$ cat config.mk
export PLATFORM = asap7
export DESIGN_NAME = qdr_cmd_bridge
export DESIGN_NICKNAME = d
export VERILOG_FILES = /design/src/rtl/qdr_cmd_bridge.sv
export SDC_FILE = /design/constraint.sdc
export NUM_CORES = 1
export LEC_CHECK = 0
export BUFFER_PORTS_ARGS = -buffer_cell BUFx2_ASAP7_75t_R
export CAP_MARGIN = 20
export CORE_UTILIZATION = 55
export CORNER = BC
export CTS_CLUSTER_SIZE = 10
export DETAILED_ROUTE_END_ITERATION = 12
export MAX_ROUTING_LAYER = M5
export PLACE_DENSITY = 0.74
export SLEW_MARGIN = 10
export SYNTH_ARGS = -nofsm -noshare
export SYNTH_HDL_FRONTEND = slang
export SYNTH_SLANG_ARGS = --single-unit
$ cat constraint.sdc
# times in ps, capacitances in fF
create_clock -name qdr_clk -period 530 [get_ports qdr_clk]
set_clock_uncertainty 20 [all_clocks]
set_input_delay 106 -clock qdr_clk [delete_from_list [all_inputs] [get_ports qdr_clk]]
set_output_delay 106 -clock qdr_clk [all_outputs]
set_load 2 [all_outputs]
$ cat src/rtl/qdr_cmd_bridge.sv
// rtl/qdr_cmd_bridge.sv - user command FIFO bridged onto the sniffer slave port, one strobe at a time
// Optional acked-command counters (wr_count/rd_count) are built when QDR_CMD_BRIDGE_STATS_EN is defined.

module qdr_cmd_bridge #(
  parameter int CMD_DEPTH  = 16,
  parameter int MAX_RD_OUT = 8
) (
  input  logic        qdr_clk,
  input  logic        qdr_rst_n,
  input  logic        user_wr_en,
  input  logic        user_rd_en,
  input  logic [31:0] user_addr,
  input  logic [35:0] user_wr_data,
  input  logic [3:0]  user_wr_be,
  output logic        user_ready,
  output logic [35:0] user_rd_data,
  output logic        user_rd_valid,
  output logic [31:0] slave_addr,
  output logic        slave_wr_strb,
  output logic [35:0] slave_wr_data,
  output logic [3:0]  slave_wr_be,
  output logic        slave_rd_strb,
  input  logic        slave_ack,
  input  logic [35:0] slave_rd_data,
  input  logic        slave_rd_dvld,
  input  logic        phy_rdy,
  output logic [2:0]  err_flags
`ifdef QDR_CMD_BRIDGE_STATS_EN
  ,
  output logic [31:0] wr_count,
  output logic [31:0] rd_count
`endif
);

  localparam int         AW       = $clog2(CMD_DEPTH);
  localparam int         EW       = 73;
  localparam logic [3:0] RD_LIMIT = 4'(MAX_RD_OUT);

  typedef enum logic [1:0] {WAIT_PHY, RUN, HOLD} state_t;

  state_t        r_state;
  state_t        w_state_nxt;
  logic [EW-1:0] r_mem [CMD_DEPTH];
  logic [AW:0]   r_wr_ptr;
  logic [AW:0]   r_rd_ptr;
  logic [3:0]    r_rd_out;
  logic [2:0]    r_err;
  logic [EW-1:0] w_head;
  logic          w_empty;
  logic          w_full;
  logic          w_push;
  logic          w_issue;
  logic          w_ack;
  logic          w_head_wr;
  logic          w_rd_block;
  logic          w_inc;
  logic          w_dec;

  // Entry layout: {is_write, addr[31:0], data[35:0], be[3:0]}
  assign w_empty    = (r_wr_ptr == r_rd_ptr);
  assign w_full     = (r_wr_ptr[AW] != r_rd_ptr[AW]) && (r_wr_ptr[AW-1:0] == r_rd_ptr[AW-1:0]);
  assign w_head     = r_mem[r_rd_ptr[AW-1:0]];
  assign w_head_wr  = w_head[EW-1];
  assign w_rd_block = !w_head_wr && (r_rd_out >= RD_LIMIT);
  // HOLD keeps accepting so the FIFO can fill behind a stalled slave.
  assign user_ready = (r_state != WAIT_PHY) && !w_full;
  assign w_push     = (user_wr_en || user_rd_en) && user_ready;
  assign w_ack      = (r_state == HOLD) && slave_ack;
  assign w_inc      = w_ack && slave_rd_strb;
  assign w_dec      = slave_rd_dvld && (r_rd_out != 4'd0);
  assign err_flags  = r_err;

  always_ff @(posedge qdr_clk or negedge qdr_rst_n) begin
    if (!qdr_rst_n) r_state <= WAIT_PHY;
    else            r_state <= w_state_nxt;
  end

  always_comb begin
    w_state_nxt = r_state;
    w_issue     = 1'b0;
    case (r_state)
      WAIT_PHY: if (phy_rdy) w_state_nxt = RUN;
      RUN: begin
        if (phy_rdy && !w_empty && !w_rd_block) begin
          w_issue     = 1'b1;
          w_state_nxt = HOLD;
        end else if (!phy_rdy) begin
          w_state_nxt = WAIT_PHY;
        end
      end
      HOLD:     if (slave_ack) w_state_nxt = phy_rdy ? RUN : WAIT_PHY;
      default:  w_state_nxt = WAIT_PHY;
    endcase
  end

  always_ff @(posedge qdr_clk) begin
    if (w_push) r_mem[r_wr_ptr[AW-1:0]] <= {user_wr_en, user_addr, user_wr_data, user_wr_be};
  end

  always_ff @(posedge qdr_clk or negedge qdr_rst_n) begin
    if (!qdr_rst_n) begin
      r_wr_ptr <= '0;
      r_rd_ptr <= '0;
    end else begin
      if (w_push)  r_wr_ptr <= r_wr_ptr + 1'b1;
      if (w_issue) r_rd_ptr <= r_rd_ptr + 1'b1;
    end
  end

  always_ff @(posedge qdr_clk or negedge qdr_rst_n) begin
    if (!qdr_rst_n) begin
      slave_wr_strb <= 1'b0;
      slave_rd_strb <= 1'b0;
      slave_addr    <= '0;
      slave_wr_data <= '0;
      slave_wr_be   <= '0;
    end else if (w_issue) begin
      slave_wr_strb <= w_head_wr;
      slave_rd_strb <= !w_head_wr;
      slave_addr    <= w_head[71:40];
      slave_wr_data <= w_head[39:4];
      slave_wr_be   <= w_head[3:0];
    end else if (w_ack) begin
      slave_wr_strb <= 1'b0;
      slave_rd_strb <= 1'b0;
    end
  end

  always_ff @(posedge qdr_clk or negedge qdr_rst_n) begin
    if (!qdr_rst_n) begin
      r_rd_out <= 4'd0;
      r_err    <= 3'b000;
    end else begin
      case ({w_inc, w_dec})
        2'b10:   r_rd_out <= r_rd_out + 4'd1;
        2'b01:   r_rd_out <= r_rd_out - 4'd1;
        default: r_rd_out <= r_rd_out;
      endcase
      if ((user_wr_en || user_rd_en) && (r_state != WAIT_PHY) && w_full) r_err[0] <= 1'b1;
      if (user_wr_en && user_rd_en && user_ready)                        r_err[1] <= 1'b1;
      if (slave_rd_dvld && (r_rd_out == 4'd0))                           r_err[2] <= 1'b1;
    end
  end

  always_ff @(posedge qdr_clk or negedge qdr_rst_n) begin
    if (!qdr_rst_n) begin
      user_rd_valid <= 1'b0;
      user_rd_data  <= '0;
    end else begin
      user_rd_valid <= slave_rd_dvld;
      if (slave_rd_dvld) user_rd_data <= slave_rd_data;
    end
  end

`ifdef QDR_CMD_BRIDGE_STATS_EN
  always_ff @(posedge qdr_clk or negedge qdr_rst_n) begin
    if (!qdr_rst_n) begin
      wr_count <= '0;
      rd_count <= '0;
    end else begin
      if (w_ack && slave_wr_strb) wr_count <= wr_count + 32'd1;
      if (w_inc)                  rd_count <= rd_count + 32'd1;
    end
  end
`endif

endmodule

==> out/results.ini <==
[outcome]
outcome = finished clean

[synth]
synthTopCellsByArea = DFFHQNx1 (39%), NOR2x1 (10%), AO21x1 (8.3%), OA211x2 (6.7%), NAND2x1 (6.6%)
synth_seq_area_share_pct = 44.3
netlist_instances = 6878
synth_compound_area_share_pct = 25.3
synth_warnings = 1
synth-xor-area-share_pct = 0.346
ys_types = 36
synthArstFlopShare_pct = 10.0
yosysTopAreaCell = DFFHQNx1
syn_area_um2 = 880
ys.flop_type = DFFHQNx1
synth_top_area_share_pct = 38.7
synth-seq-cells = 1298
synth-simple-area-share_pct = 20.9
synth_comb_area_leader = compound AO/OA/AOI/OAI gates
syn_avg_cell_area_um2 = 0.128
synth_fa_ha_area_share_pct = 0.0232

[timing]
fin_crit_ps = 487
final-hold-violation-count = 0
setup_violations = 0
grt_setup_unrepaired = no
period_share_pct = 91.9
worstMarginPinSlew_ps = 298
max_freq_mhz = 2050
slew_headroom_pct = 6.75
fin_tns_setup_ps = 0
final_max_slew_viol_count = 0

[power]
power.density_mw_per_mm2 = 24900
p_leak_nw = 561
ir_drop_v = 0.00998

[detailed_routing]
drt-initial-drc-count = 1383
vias = 57383
wl_m3_um = 8750
wl_per_cell_um = 2.49
via_per_inst = 7.84
drc = 0
finalWirelength_um = 18200
firstDrtPassIters = 4
wl_m2_um = 7270
ant_nets = 0
m4_length_um = 1870

[grt]
grt_max_degree = 153
grt-ovfl-total = 0
grt_use_total_pct = 15.8
grtUsagem2_pct = 30.0
grtUsagem3_pct = 24.7
grt_pass1_vias = 51331
grt_pass1_wl_um = 27800
grtUsagem4_pct = 2.62
grt.busiest_layer = M2

[die]
die_w_um = 42.0
die_height_um = 42.0
pin_count = 230
dieArea_mm2 = 0.00176
num_rows = 147
core_mm2 = 0.00159
start_util_pct = 55.5

[placement]
place.gp.congestion = 0.594
numPortBuffers = 229
post-dp-hpwl_um = 10400
placed_area_um2 = 875

[critical_path]
timing.rr.start = r_rd_ptr[0]
criticalPathCategory = flip-flop to flip-flop
worstPathArrival_ps = 541
endpoint_kind = flip-flop
critPathLaunchType = flip-flop
startpoint = r_rd_ptr[0]
cp.required_ps = 584
cp_max_fo = 98

[clock_tree]
clk_pin_slew_ps = 8
cts_resized = 0
insertion_delay_ps = 94
cts_tree = done
holdBufCountCts = 1
clockBufferDepth = 3
cts-root-buf = BUFx8
cts_num_sinks = 1298
htree_levels = 4
cts_inserted_buffers = 147
postCtsSetupBuffers = 0

[layout]
fin_nets = 7010
syn2layout_area_growth_pct = 5.77
num_antenna_cells = 0
drive_gt1_share_pct = 29.1
final_common_cell = DFFHQNx1
stdcell_area_um2 = 931
final_cell_mix = DFFHQNx1 (1168), NOR2x1 (1026), AO21x1 (831), NAND2x1 (666), INVx1 (635)

[min_path]
hold_path_class = input port to async pin

[job]
maxCapViolations = 0

[metrics by stage]
step                      util [%]  worst slack (ps)  power (mW)  hold WS (ps)  cells
after floorplan                  -               226        17.7          15.9   7007
after global routing          58.7              56.5        23.8          6.08   7315
after detailed placement      55.2               113        18.7          17.9   7107
after CTS                     58.6              82.4        23.0          2.36   7310
after global placement        55.2               129        18.6          17.6   7107
final                         58.7              43.1        23.2          11.0   7315
[logic make-up (layout without fill, tap and decap cells)]
group	count (synthesis)	in the layout
compound gates	2217	2217
fa+ha+maj	1	1
flops	1298	1298
xor+xnor	19	19
other cells	1	130
simple gates	2093	2093
buf+inv	1249	1189
[sequential cells by signal (all words and copies together) (netlist names)]
register	count
slave_addr	32
r_state	2
user_rd_valid	1
r_rd_out	4
err_flags	3
slave_wr_be	4
r_rd_ptr	5
r_wr_ptr	5
slave_wr_strb	1
r_mem	1168
slave_wr_data	36
user_rd_data	36
slave_rd_strb	1
[critical path: stages, from the launching register on]
cell         delay (ps)
DFFASRHQNx1          68
BUFx6f               34
OA211x2              69
OR5x1                36
AND3x2               19
NAND2x2              37
BUFx6f               31
OA21x2               39
[cells in the mapped netlist (all sizes together) (13+ instances only)]
cell type  number
NOR2         1026
DFFHQN       1168
NAND2         667
AND3           82
OR3           171
AO21         1334
AND2          119
AOI21          51
BUF           610
DFFASRHQN     130
OAI21          24
OA21          295
OA211         508
XNOR2          13
INV           639
[power by group]
group	internal, mW	leakage (nW)	switching [mW]
Clock	2.73	53.1	1.60
Combinational	5.76	319	4.41
Sequential	7.20	189	1.47
[area by class of cell]
cell class,instances,area (um2)
fillers,7854,655
multi-input cells,4330,411
flip-flops and latches,1298,390
clock buffers,193,51.9
repair buffers,348,31.6
inverters,639,28.1
well taps,368,10.7
tie cells,130,5.69
clock inverters,9,2.36
[worst paths after layout]
path | endpoint | slack, ps | cells after the start
worst max-delay path | slave_wr_data[10] | 43 | 7
worst min-delay path | user_rd_data[1] | 11 | 1
worst max register to register | slave_wr_data[10] | 43 | 7
worst min register to register | err_flags[0] | 19 | 1
max in group asynchronous | slave_wr_data[2] | 366 | 2
min in group qdr_clk | r_state[0] | 14 | 2
[layer usage]
| metal | part of all wire, % | vias up |
|---|---|---|
| M3 | 48 | 2950 |
| M1 | - | 22379 |
| M6 | 0 | 0 |
| M2 | 40 | 31739 |
| M4 | 10 | 315 |
| M5 | 1.8 | 0 |
| M7 | 0 | - |
Power figures use the tool's default switching activity.
